--- config.mk ---
export PLATFORM = ihp-sg13g2
export DESIGN_NAME = numimg_reg_reader
export DESIGN_NICKNAME = d
export VERILOG_FILES = /design/src/rtl/numimg_reg_reader_pkg.sv /design/src/rtl/numimg_reg_reader_serializer.sv /design/src/rtl/numimg_reg_reader.sv
export SDC_FILE = /design/constraint.sdc
export NUM_CORES = 1
export LEC_CHECK = 0
export BUFFER_PORTS_ARGS = -buffer_cell sg13g2_buf_2
export CORE_ASPECT_RATIO = 0.9
export CORE_MARGIN = 20
export CORE_UTILIZATION = 54
export DETAILED_ROUTE_END_ITERATION = 10
export GPL_TIMING_DRIVEN = 0
export PLACE_DENSITY = 0.82
export REMOVE_ABC_BUFFERS = 1
export SLEW_MARGIN = 20
export SYNTH_ARGS = -nofsm -noshare
export SYNTH_HDL_FRONTEND = slang
export SYNTH_SLANG_ARGS = --single-unit
--- constraint.sdc ---
create_clock -name clk -period 1.1 [get_ports clk]
set_input_delay 0.055 -clock clk [delete_from_list [all_inputs] [get_ports clk]]
set_output_delay 0.055 -clock clk [all_outputs]
set_load 0.05 [all_outputs]
--- src/rtl/numimg_reg_reader_pkg.sv ---
// rtl/numimg_reg_reader_pkg.sv - shared constants, state encoding and byte select helper
package numimg_reg_reader_pkg;

  // FSM state encoding, kept as plain 2-bit constants so older tools
  // and waveform scripts that match on raw values keep working.
  typedef logic [1:0] state_t;

  localparam logic [1:0] ST_IDLE  = 2'd0;
  localparam logic [1:0] ST_FLUSH = 2'd1;
  localparam logic [1:0] ST_WAIT  = 2'd2;
  localparam logic [1:0] ST_SEND  = 2'd3;

  // The image-count register is 32 bits, sent as four bytes.
  localparam int NUMIMG_BYTES           = 4;
  localparam int BYTE_IDX_W             = 2;
  localparam int DEFAULT_TIMEOUT_CYCLES = 16;

  // Byte index 0 is the most significant byte, so the host sees the
  // nav count first and the science count last.
  function automatic logic [7:0] numimg_byte_sel(input logic [31:0]           shadow,
                                                 input logic [BYTE_IDX_W-1:0] idx);
    logic [7:0] b;
    case (idx)
      2'd0:    b = shadow[31:24];
      2'd1:    b = shadow[23:16];
      2'd2:    b = shadow[15:8];
      default: b = shadow[7:0];
    endcase
    return b;
  endfunction

endpackage

--- src/rtl/numimg_reg_reader_serializer.sv ---
// rtl/numimg_reg_reader_serializer.sv - 32-bit shadow emitted as four bytes over valid/ready
module numimg_byte_serializer
  import numimg_reg_reader_pkg::*;
(
  input  logic        clk,
  input  logic        rst,
  input  logic        load_i,
  input  logic [31:0] load_data_i,
  input  logic        byte_ready_i,
  output logic [7:0]  byte_o,
  output logic        byte_valid_o,
  output logic        last_xfer_o
);

  logic [31:0]           shadow_q, shadow_d;
  logic [BYTE_IDX_W-1:0] idx_q, idx_d;
  logic [7:0]            byte_q, byte_d;
  logic                  valid_q, valid_d;

  logic xfer;
  logic last_idx;

  assign xfer        = valid_q & byte_ready_i;
  assign last_idx    = (idx_q == BYTE_IDX_W'(NUMIMG_BYTES - 1));
  assign last_xfer_o = xfer & last_idx;

  // Next-state: a load primes the first byte; each transfer steps to the next
  // byte, and the final transfer drops valid. Load wins if both ever coincide.
  always_comb begin
    shadow_d = shadow_q;
    idx_d    = idx_q;
    byte_d   = byte_q;
    valid_d  = valid_q;
    if (load_i) begin
      shadow_d = load_data_i;
      idx_d    = '0;
      byte_d   = numimg_byte_sel(load_data_i, '0);
      valid_d  = 1'b1;
    end else if (xfer) begin
      if (last_idx) begin
        idx_d   = '0;
        byte_d  = '0;
        valid_d = 1'b0;
      end else begin
        idx_d  = idx_q + BYTE_IDX_W'(1);
        byte_d = numimg_byte_sel(shadow_q, idx_q + BYTE_IDX_W'(1));
      end
    end
  end

  // State registers; out_byte is held here so it stays stable while stalled.
  always_ff @(posedge clk) begin
    if (rst) begin
      shadow_q <= '0;
      idx_q    <= '0;
      byte_q   <= '0;
      valid_q  <= 1'b0;
    end else begin
      shadow_q <= shadow_d;
      idx_q    <= idx_d;
      byte_q   <= byte_d;
      valid_q  <= valid_d;
    end
  end

  assign byte_o       = byte_q;
  assign byte_valid_o = valid_q;

endmodule

--- src/rtl/numimg_reg_reader.sv ---
// rtl/numimg_reg_reader.sv - flushes the image-count register and streams it to the host
module numimg_reg_reader
  import numimg_reg_reader_pkg::*;
#(
  parameter int TIMEOUT_CYCLES = DEFAULT_TIMEOUT_CYCLES
) (
  input  logic        clk,
  input  logic        rst,
  input  logic        in_rd_req,
  output logic        start_flush_numimg_reg,
  input  logic [31:0] in_numimg_reg,
  input  logic        in_valid_numimg_reg,
  output logic [7:0]  out_byte,
  output logic        out_byte_valid,
  input  logic        in_byte_ready,
  output logic        out_busy,
  output logic        out_done,
  output logic        out_timeout
);

  // Counter must be able to hold TIMEOUT_CYCLES itself; it never wraps
  // because reaching the limit always leaves WAIT.
  localparam int              CNT_W     = $clog2(TIMEOUT_CYCLES + 1);
  localparam logic [CNT_W-1:0] CNT_LIMIT = CNT_W'(TIMEOUT_CYCLES);

  state_t           state_q, state_d;
  logic [CNT_W-1:0] cnt_q, cnt_d;
  logic [CNT_W-1:0] cnt_inc;
  logic             flush_q, busy_q, done_q, timeout_q;
  logic             done_d, timeout_d;
  logic             load;
  logic             last_xfer;

  assign cnt_inc = cnt_q + CNT_W'(1);

  // Control FSM: request -> one flush cycle -> wait for register -> send.
  // In WAIT, valid is checked before the limit so a late answer still wins.
  always_comb begin
    state_d   = state_q;
    cnt_d     = cnt_q;
    load      = 1'b0;
    done_d    = 1'b0;
    timeout_d = 1'b0;
    case (state_q)
      ST_IDLE: begin
        cnt_d = '0;
        if (in_rd_req) state_d = ST_FLUSH;
      end
      ST_FLUSH: begin
        cnt_d   = '0;
        state_d = ST_WAIT;
      end
      ST_WAIT: begin
        if (in_valid_numimg_reg) begin
          load    = 1'b1;
          cnt_d   = '0;
          state_d = ST_SEND;
        end else begin
          cnt_d = cnt_inc;
          if (cnt_inc == CNT_LIMIT) begin
            timeout_d = 1'b1;
            state_d   = ST_IDLE;
          end
        end
      end
      ST_SEND: begin
        if (last_xfer) begin
          done_d  = 1'b1;
          state_d = ST_IDLE;
        end
      end
      default: state_d = ST_IDLE;
    endcase
  end

  // Registered state and outputs, derived from the next state so each
  // output lines up with the state it describes.
  always_ff @(posedge clk) begin
    if (rst) begin
      state_q   <= ST_IDLE;
      cnt_q     <= '0;
      flush_q   <= 1'b0;
      busy_q    <= 1'b0;
      done_q    <= 1'b0;
      timeout_q <= 1'b0;
    end else begin
      state_q   <= state_d;
      cnt_q     <= cnt_d;
      flush_q   <= (state_d == ST_FLUSH) || (state_d == ST_WAIT);
      busy_q    <= (state_d != ST_IDLE);
      done_q    <= done_d;
      timeout_q <= timeout_d;
    end
  end

  numimg_byte_serializer u_ser (
    .clk          (clk),
    .rst          (rst),
    .load_i       (load),
    .load_data_i  (in_numimg_reg),
    .byte_ready_i (in_byte_ready),
    .byte_o       (out_byte),
    .byte_valid_o (out_byte_valid),
    .last_xfer_o  (last_xfer)
  );

  assign start_flush_numimg_reg = flush_q;
  assign out_busy               = busy_q;
  assign out_done               = done_q;
  assign out_timeout            = timeout_q;

endmodule

* Yosys cells after proc, flatten, opt, wreduce, memory -nomap -nowiden
Cells that the tools add are included.
Storage, ports and cells: bits in registers 54, bits of input ports 37, output and inout bits 13, word-level logic and storage cells 56
Cells by class: add/sub/neg operators 2, eq/ne operators 9, mux-type cells 19, bitwise logic cells 4, reduce and logical (&&, ||, !) cells 12
Operator list (count):
- $mux W8 | 3
- $pmux W8 S3 | 1
- $eq A2 B2 Y1 const B | 5
- $mux W2 | 5
- $pmux W5 S2 | 1
- $pmux W2 S4 | 1
- $reduce_bool A2 Y1 | 4
- $mux W1 | 7
- $eq A2 B1 Y1 const B | 3
- $reduce_or A2 Y1 | 3
- $add A5 B1 Y5 const B | 1
- $eq A5 B5 Y1 const B | 1
- $mux W5 | 1
- $logic_not A2 Y1 | 2
- $reduce_or A3 Y1 | 1
- $add A2 B1 Y2 const B | 1
- $and A1 B1 Y1 | 2
- $not A1 Y1 | 2
- $reduce_and A2 Y1 | 1
- $logic_or A1 B1 Y1 | 1

* Logic depth before layout (Yosys ltp)
Gate-level depths: netlist (run 1).
word-level depth 7, mapped depth 6, gate-level depth less buffers 4

* By module
Synthesis (run 1) repeated with hierarchy kept, for this count alone.
Unflattened totals: cell total of the unflattened synthesis 240, area, all modules 4116.3 um^2
Modules (own cells, without submodules):
- numimg_byte_serializer | times used 1, cells an instance 184, area an instance 3154.6 um^2, seq. area each 1714.6 um^2
- numimg_reg_reader | times used 1, cells an instance 56, area an instance 961.6 um^2, seq. area each 538.9 um^2

* Worst setup path after synthesis (run 1)
No wires, ideal clock.
path type register -> register, start reg u_ser.valid_q (netlist: u_ser.byte_valid_o), end reg u_ser.byte_q[0] (netlist: u_ser.byte_o[0]), library setup time 0.138 ns, arrival time 0.893 ns, data required time 0.962 ns, setup slack 0.069 ns, cell stages (with the launch flop) 5, path buffers 0, period minus slack after synthesis 1.031 ns, path through dfrbpq_1 > nand2_2 > nor2_2 > a22oi_1 > a221oi_1
Between the ends: longest elaborated chain between the ends 2
RTL lines:
- start: declaration | line numimg_reg_reader_serializer.sv:18 | logic valid_q, valid_d;
- start signal: assignment | line numimg_reg_reader_serializer.sv:62 | valid_q <= valid_d;
- $and A1 B1 Y1 | line numimg_reg_reader_serializer.sv:23 | assign xfer = valid_q & byte_ready_i;
- $reduce_bool A2 Y1 (no source line)
- end signal: assignment | line numimg_reg_reader_serializer.sv:61 | byte_q <= byte_d;
- end: declaration | line numimg_reg_reader_serializer.sv:17 | logic [7:0] byte_q, byte_d;
No other way between the ends. A chain may end at the register's enable or synchronous reset.

* Worst setup path after layout (run 1)
start reg u_ser.idx_q[1], end reg u_ser.byte_q[6] (netlist: u_ser.byte_o[6])
Between the ends: longest elaborated chain between the ends 6, elaborated cells on any way between the ends 9, classes of those cells add/sub (1); eq/ne (3); mux (4); reduce/logical (1)
RTL lines:
- start: declaration | line numimg_reg_reader_serializer.sv:16 | logic [BYTE_IDX_W-1:0] idx_q, idx_d;
- start signal: assignment | line numimg_reg_reader_serializer.sv:60 | idx_q <= idx_d;
- $add A2 B1 Y2 | line numimg_reg_reader_serializer.sv:46 | byte_d = numimg_byte_sel(shadow_q, idx_q + BYTE_IDX_W'(1));
- $eq A2 B2 Y1 (tied with other cells) | line numimg_reg_reader_pkg.sv:23 | case (idx)
- $pmux W8 S3 | line numimg_reg_reader_pkg.sv:23
- $mux W8 (*) | line numimg_reg_reader_serializer.sv:40 | if (last_idx) begin
- $mux W8 (*) | line numimg_reg_reader_serializer.sv:39 | end else if (xfer) begin
- $mux W8 (*) | line numimg_reg_reader_serializer.sv:34 | if (load_i) begin
Mark *: on every way between the ends. The rest lies on a longest branch, timed or not. The select of a mux whose other input is x is not followed.

==> impl_metrics.ini, run 1 <==
[status]
status = finished clean

[logic_synthesis]
postSynthAreaPerCell_sq_um = 17.1
synth_top_area_cell = dfrbpq_1
synth_xor_area_frac = 0.00726
yosys.area_share.simple = 0.164
synth_warnings = 1
synth.distinct_cells = 24
synthesis.area_sq_um = 4000
synth_cells = 234
synthFlopType = dfrbpq_1
synth.most_common_cell = nand2_1
muxShareOfSynthArea = 0.0408
synth_compound_area_frac = 0.169
synth_commonest_cells = 53 x nand2_1, 46 x dfrbpq_1, 41 x a21oi_1
seq_area_frac_synth = 0.563
synth_comb_area_leader = compound AO/OA/AOI/OAI gates
yosys-top-cells-area = dfrbpq_1 56%, nand2_1 9.6%, a21oi_1 9.3%
ys_seq_elements = 46
synth.top_cell.area_share = 0.563

[clocking]
path_clk_slew_ps = 40
cts_root_buf = buf_4
cts_made_buffers = 9
cts_tree = built
cts.sink_count = 46
clockBufferDepth = 2
clk_latency_ps = 230
h-tree-depth = 3

[routing]
drc = 0
antenna_left = 0
wl_metal4_um = 407
firstDrtPassIters = 5
highest_layer = Metal4
metal3_length_um = 3490
drt-metal2-wl_um = 4730
routed_wl_um = 8630
vias = 2113
routedWlPerCell_um = 22.7
vias_per_cell = 5.55
drt_iter0_markers = 146

[worst_setup_path]
endpoint_kind = flip-flop
crit_fanout = 8
path_cells = buf_1 > mux2_1 > a22oi_1 > a221oi_1
ff2ff_path_depth = 4
critPathSlowestCell = buf_1
crit_required_ps = 1200
crit_type = flip-flop to flip-flop
arrival_ps = 1190
cpPeakStageDelay_ps = 270
startpoint_type = flip-flop

[sta]
finClkSkew_ps = 5.07
setup_viol = 0
fin_crit_ps = 1080
timing.slew.headroom = 0.889
hold_violations = 0
period_share = 0.986
maxSlewViolCount = 0
drv_fanout = 0
fmax_ghz = 0.922
worst-slew-pin-transition_ps = 278
setup_ws_ps = 15.4

[layout]
drive_above_1_share = 0.215
nets = 418
syn_to_final_growth_pct = 39.6
top_register = u_ser.shadow_q
diodes = 0
largest_register_ffs = 24
fin_cells = 381

[die]
die_w_um = 131
initial_core_util = 0.586
pin_count = 50
num_rows = 20
fp.dieH_um = 122
dieArea_sq_um = 15900
core-area_sq_um = 6820
num_tap_cells = 0

[run]
drv_cap = 0

[power_and_ir_drop]
p_per_area_nw_per_um2 = 606
p_leak_nw = 120
total_power_mw = 3.39
vdd_drop_max_v = 0.00584

[global_routing]
grtUsageTotal = 0.0726
overflow = 0
grt_pass1_wl_um = 12600
grt_max_degree = 9
antenna_found_initial = 0
grt_pass1_vias = 2043

[placement]
dp_worst_setup_slack_ps = -339
placed_cells = 336
gp_congestion = 0.525
port_buffers = 49
hpwlAfterDp_um = 6100

[worst_hold_path]
hold_path_class = input pin to flip-flop
whs_path_depth = 3
==> through the flow <==
step / hold WS, ps / instance area (sq um) / setup TNS [ps] / utilization
2_1_floorplan: 108 / 4170 / 0 / -
3_3_place_gp: 225 / 4620 / -7890 / 0.677
3_5_place_dp: 230 / 4790 / -6800 / 0.702
4_1_cts: 1.58 / 5300 / -32.9 / 0.777
5_1_grt: 8.89 / 5580 / -12.9 / 0.819
6_report: 9.50 / 5580 / 0 / 0.819
==> cell usage in the layout (no fill, tap or decap) <==
cell type,instances
a21oi_1,41
o21ai_1,6
a221oi_1,8
nand4_1,1
a21o_1,1
tiehi,46
nor4_1,1
buf_2,55
a22oi_1,11
buf_1,11
buf_4,14
dfrbpq_1,45
dlygate4sd3_1,29
inv_1,14
and3_1,1
nand3_1,5
nand2_2,3
buf_8,6
nor2_2,3
xor2_1,2
mux2_1,9
nand2b_1,1
nor2_1,6
dfrbpq_2,1
nor3_1,5
nand2_1,53
nor2b_1,3
==> worst paths after layout <==
path / startpoint / end / slack [ps]
min reg2reg: u_ser.shadow_q[23]$_SDFFE_PP0P_ / u_ser.shadow_q[23]$_SDFFE_PP0P_ / 300
min: in_numimg_reg[8] / u_ser.shadow_q[8]$_SDFFE_PP0P_ / 10
max: u_ser.idx_q[1]$_SDFFE_PP0P_ / u_ser.byte_o[6]$_SDFFE_PP0P_ / 20
max reg2reg: u_ser.idx_q[1]$_SDFFE_PP0P_ / u_ser.byte_o[6]$_SDFFE_PP0P_ / 20
==> area by class of cell <==
| cell class | instances | area [sq um] |
|---|---|---|
| Tie cell | 46 | 334 |
| Clock inverter | 2 | 10.9 |
| Clock buffer | 9 | 131 |
| Fill cell | 256 | 1240 |
| Multi-Input combinational cell | 160 | 1520 |
| Sequential cell | 46 | 2260 |
| Inverter | 12 | 65.3 |
| Timing Repair Buffer | 106 | 1270 |
==> routing by layer <==
layer	global-route usage	up-vias
Metal1	-	1096
Metal2	0.202	949
Metal3	0.102	68
Metal4	0.00217	0
Metal5	0	-
==> where the power goes <==
group | total (mW) | switching, mW | internal (mW)
combinational | 0.374 | 0.194 | 0.180
clock | 0.655 | 0.349 | 0.306
sequential | 2.36 | 0.0224 | 2.34
==> timing repair <==
action | 4_1_cts | 5_1_grt
resized for setup | 12 | 16
setup buffers | 3 | 4
hold buffers | 19 | 10
setup endpoints to repair | 35 | 32
pin swaps | 2 | 3
gates cloned | 0 | 0
hold endpoints to repair | 19 | 10
==> kinds of logic after synthesis <==
logic type	Yosys count
buffers and inverters	27
XOR/XNOR	2
multiplexers	9
AND/OR/NAND/NOR	82
AO/OA/AOI/OAI	67
other	1
flip-flops	46
==> critical path: cells and delay by family (launching register included) <==
family,cells,cell delay [ps]
buffers and inverters,1,270
muxes,1,240
DFF,1,230
AOI/OAI and AO/OA,2,210
Note: power is estimated with default switching activity, not from simulation.
==> run 2: changes to the inputs <==
CAP_MARGIN = 25   (was default)
clock period = 1.15 ns   (was 1.1 ns; I/O delays follow)
==> run 2 against run 1 <==
Routed wire length decreased by 3.9%. Critical path depth increased by 3. Utilization decreased by 2.4 points. Final cell count decreased by 2.1%. Fmax decreased by 2.1%. Clock-buffer cell count unchanged. Sequential power decreased by 5%. Hold slack improved by 7.1 ps. Sequential share of layout area increased by 1.2 points. Sequential cell count unchanged. Setup slack improved by 26 ps. Critical endpoint unchanged. Highest routed layer unchanged.
==> impl_metrics.ini, run 2 (same netlist as run 1, synthesis figures left out) <==
[global_routing]
grt_pass1_wl_um = 12400
grtUsageTotal = 0.0718
overflow = 0
grt_max_degree = 9
grt_pass1_vias = 2018
antenna_found_initial = 0

[placement]
dp_worst_setup_slack_ps = -289
gp_congestion = 0.525
hpwlAfterDp_um = 6100
port_buffers = 49
place_area_sq_um = 4790
placed_cells = 336

[power_and_ir_drop]
vdd_drop_max_v = 0.00411
total_power_mw = 3.21
p_per_area_nw_per_um2 = 592
p_leak_nw = 123

[layout]
most-common-layout-cells = 54 x buf_2, 53 x nand2_1, 46 x dfrbpq_1, 46 x tiehi, 41 x a21oi_1
mostFrequentLayoutCell = buf_2
fin_cells = 373
drive_above_1_share = 0.204
top_register = u_ser.shadow_q
nets = 410
syn_to_final_growth_pct = 35.5
diodes = 0
fin_area_sq_um = 5420
largest_register_ffs = 24
finish.utilization = 0.795

[run]
drv_cap = 0

[die]
core-area_sq_um = 6820
fp.dieH_um = 122
initial_core_util = 0.586
num_rows = 20
num_tap_cells = 0
die_w_um = 131
pin_count = 50
dieArea_sq_um = 15900

[clocking]
clockBufferDepth = 2
h-tree-depth = 3
cts_root_buf = buf_4
cts_made_buffers = 9
cts_tree = built
clk_latency_ps = 230
cts.sink_count = 46
path_clk_slew_ps = 50

[sta]
maxSlewViolCount = 0
drv_fanout = 0
period_share = 0.964
timing.slew.headroom = 0.887
fin_crit_ps = 1110
rsz0062_at_grt = true
fin_hold_ws_ps = 16.6
setup_viol = 0
setup_ws_ps = 41.8
hold_violations = 0
worst-slew-pin-transition_ps = 283
fin_tns_setup_ps = 0
finClkSkew_ps = 5.12
fmax_ghz = 0.902

[routing]
drt-metal2-wl_um = 4700
highest_layer = Metal4
drc = 0
antenna_left = 0
drt_iter0_markers = 115
firstDrtPassIters = 4
routedWlPerCell_um = 22.2
vias_per_cell = 5.48
routed_wl_um = 8290
metal3_length_um = 3370
vias = 2045
wl_metal4_um = 227

[worst_setup_path]
ff2ff_path_depth = 7
path_cells = buf_2 > buf_4 > nor2_2 > buf_4 > buf_4 > a21oi_1 > a221oi_1
worstReg2RegEnd = u_ser.byte_o[6]$_SDFFE_PP0P_
cp_top_family = buffers and inverters
rr_startpoint = state_q[0]$_SDFF_PP0_
critPathSlowestCell = dfrbpq_1
crit_type = flip-flop to flip-flop
crit_fanout = 8
timing.critical_path.from = state_q[0]$_SDFF_PP0_
rrSetupSlack_ps = 40
arrival_ps = 1200
path_depth = 7
endpoint_kind = flip-flop
crit_required_ps = 1240
path_buf_inv = 4
crit_end = u_ser.byte_o[6]$_SDFFE_PP0P_
startpoint_type = flip-flop
cpPeakStageDelay_ps = 180
critPathMostFrequentCell = buf_4

[status]
status = finished clean

[worst_hold_path]
hold_path_class = input pin to flip-flop
-- run 2: changes by cell type in the layout (fill, tap and decap cells not counted) --
cell | previous run | this run
buf_2 | 55 | 54
buf_4 | 14 | 15
buf_8 | 6 | 1
dfrbpq_1 | 45 | 46
dfrbpq_2 | 1 | 0
dlygate4sd3_1 | 29 | 26
-- run 2: repair_timing --
| item | 4_1_cts | 5_1_grt |
|---|---|---|
| hold buffers | 15 | 11 |
| hold endpoints to repair | 15 | 11 |
| endpoints found under the setup margin | 35 | 32 |
| setup buffers | 1 | 1 |
| resized for setup | 10 | 7 |
| pin swaps | 1 | 1 |
-- run 2: area by class of cell --
class,instances,area [sq um]
sequential,46,2250
multi-input combinational,160,1520
fill,278,1400
timing repair buffer,98,1100
tie,46,334
clock buffer,9,131
inverter,12,65.3
clock inverter,2,10.9
-- run 2: power by group --
| group | switching, mW | internal, mW | total [mW] |
|---|---|---|---|
| combinational | 0.180 | 0.151 | 0.331 |
| sequential | 0.0208 | 2.23 | 2.25 |
| clock | 0.332 | 0.293 | 0.625 |
-- run 2: how the worst min path moves through the flow --
stage	from	to	slack (ps)	depth (start not counted)
2_1_floorplan	rst	out_busy$_SDFF_PP0_	110	1
6_report	in_numimg_reg[8]	u_ser.shadow_q[8]$_SDFFE_PP0P_	20	3
4_1_cts	in_numimg_reg[5]	u_ser.shadow_q[5]$_SDFFE_PP0P_	0.3	3
3_5_place_dp	in_numimg_reg[4]	u_ser.shadow_q[4]$_SDFFE_PP0P_	230	3
3_3_place_gp	in_numimg_reg[0]	u_ser.shadow_q[0]$_SDFFE_PP0P_	230	3
5_1_grt	in_numimg_reg[27]	u_ser.byte_o[3]$_SDFFE_PP0P_	0.08	3
-- run 2: per-layer routing --
metal   global-route usage  vias up
Metal3               0.101       53
Metal4            0.000311        0
Metal5                   0        -
Metal2               0.202      915
Metal1                   -     1077
-- run 2: worst reg2reg max path, stage by stage (launching register included) --
cell and delay (ps):
dfrbpq_1 180, buf_2 120, buf_4 110, nor2_2 110, buf_4 150, buf_4 120
a21oi_1 50, a221oi_1 130
==> run 3: changes to the inputs <==
CTS_BUF_LIST = sg13g2_buf_8 sg13g2_buf_16   (was default)
MAX_ROUTING_LAYER = Metal4   (was default)
==> run 3 against run 2 <==
Clock skew shrank 2.7 ps. Non-clock buffer count decreased by 25. Design area is 6.1% lower. Total power increased by 9.1%. Critical path depth did not move. Critical path type unchanged. Combinational power is 17% lower. Final cell count is 6.7% lower. Fmax is 2.8% higher. Clock-buffer cell count stayed put.
==> impl_metrics.ini, run 3 (same netlist as run 1, synthesis figures left out) <==
[worst_hold_path]
hold_path_class = input pin to flip-flop

[global_routing]
grt_pass1_vias = 1994
grtUsageTotal = 0.0980
grt_pass1_wl_um = 12000
grt_max_degree = 9
antenna_found_initial = 0
overflow = 0

[clocking]
clockBufferDepth = 2
cts_root_buf = buf_8
cts.hold.buffers_added = 0
clk_latency_ps = 170
path_clk_slew_ps = 30
h-tree-depth = 3
cts.sink_count = 46
cts_tree = built
cts_made_buffers = 9

[worst_setup_path]
arrival_ps = 1110
critPathMostFrequentCell = buf_4
crit_fanout = 8
critPathSlowestCell = dfrbpq_1
crit_required_ps = 1180
crit_type = flip-flop to flip-flop
cpPeakStageDelay_ps = 180
startpoint_type = flip-flop
endpoint_kind = flip-flop
path_cells = buf_4 > buf_4 > nor2_2 > buf_4 > buf_2 > nand2_1 > a21oi_1

[sta]
worst-slew-pin-transition_ps = 280
setup_viol = 0
fin_tns_setup_ps = 0
hold_violations = 0
drv_fanout = 0
maxSlewViolCount = 0
rsz0062_at_grt = true
fin_hold_ws_ps = 57.3
finClkSkew_ps = 2.45
fmax_ghz = 0.927
fin_crit_ps = 1080
period_share = 0.938
timing.slew.headroom = 0.888

[routing]
antenna_left = 0
vias = 1927
vias_per_cell = 5.54
drc = 0
firstDrtPassIters = 4
routed_wl_um = 7800
routedWlPerCell_um = 22.4
drt_iter0_markers = 129

[placement]
placed_cells = 336
port_buffers = 49
gp_congestion = 0.637
hpwlAfterDp_um = 6100

[die]
num_rows = 20
fp.dieH_um = 122
core-area_sq_um = 6820
die_w_um = 131
pin_count = 50
initial_core_util = 0.586
num_tap_cells = 0
dieArea_sq_um = 15900

[run]
drv_cap = 0

[layout]
nFillCells = 311
drive_above_1_share = 0.213
nets = 385
largest_register_ffs = 24
mostFrequentLayoutCell = nand2_1
most-common-layout-cells = 53 x nand2_1, 52 x buf_2, 46 x dfrbpq_1, 46 x tiehi, 41 x a21oi_1
fin_cells = 348
syn_to_final_growth_pct = 27.3
top_register = u_ser.shadow_q
diodes = 0

[status]
status = finished clean

[power_and_ir_drop]
p_per_area_nw_per_um2 = 688
p_leak_nw = 136
total_power_mw = 3.50
vdd_drop_max_v = 0.00876
## run 3: cell types whose count changed in the layout (fill, tap and decap cells not counted), sizes merged
cell | before | now
dlygate4sd3 | 26 | 0
buf | 81 | 82
## run 3: metal layers
metal	wire, um	vias to the layer above	GRT usage
Metal5	0	-	-
Metal4	249	0	0.000621
Metal1	-	1031	-
Metal3	3300	51	0.105
Metal2	4250	845	0.186
## run 3: layout make-up
type | count | area, sq um | area share
clock buffer | 9 | 212 | 0.0417
inverter | 12 | 65.3 | 0.0128
clock inverter | 2 | 10.9 | 0.00214
sequential | 46 | 2250 | 0.443
tie | 46 | 334 | 0.0656
multi-input combinational | 160 | 1520 | 0.299
timing repair buffer | 73 | 693 | 0.136
## run 3: worst paths after layout
| path | startpoint | to | slack [ps] | cells after the start |
|---|---|---|---|---|
| worst min-delay path | in_numimg_reg[23] | u_ser.shadow_q[23]$_SDFFE_PP0P_ | 60 | 3 |
| worst max-delay path | state_q[0]$_SDFF_PP0_ | u_ser.shadow_q[2]$_SDFFE_PP0P_ | 70 | 7 |
| worst min register to register | u_ser.shadow_q[23]$_SDFFE_PP0P_ | u_ser.shadow_q[23]$_SDFFE_PP0P_ | 300 | 2 |
| worst max register to register | state_q[0]$_SDFF_PP0_ | u_ser.shadow_q[2]$_SDFFE_PP0P_ | 70 | 7 |
## run 3: report_power, final
group	internal [mW]	switching, mW	total, mW
registers	2.24	0.0205	2.26
clock network	0.580	0.383	0.962
logic	0.105	0.170	0.275
## run 3: per-stage QoR
step                cell area (sq um)   util  setup slack (ps)
floorplan                        4170      -              55.5
CTS                              5030  0.738              16.9
detailed placement               4790  0.702              -289
global placement                 4620  0.677              -223
finish                           5090  0.746              71.6
global route                     5090  0.746             -6.46
## run 3: critical path, delay by kind of cell, from the launching register on
| family | cells | cell delay (ps) |
|---|---|---|
| AOI/OAI and AO/OA | 1 | 90 |
| buffers and inverters | 4 | 480 |
| DFF | 1 | 180 |
| and+or+nand+nor | 2 | 210 |
## run 3: repair_timing
item | CTS | global route
pin swaps | 1 | 2
setup buffers | 1 | 2
endpoints found under the setup margin | 35 | 32
gates resized for setup | 10 | 6
endpoints found under the hold margin | 0 | 0
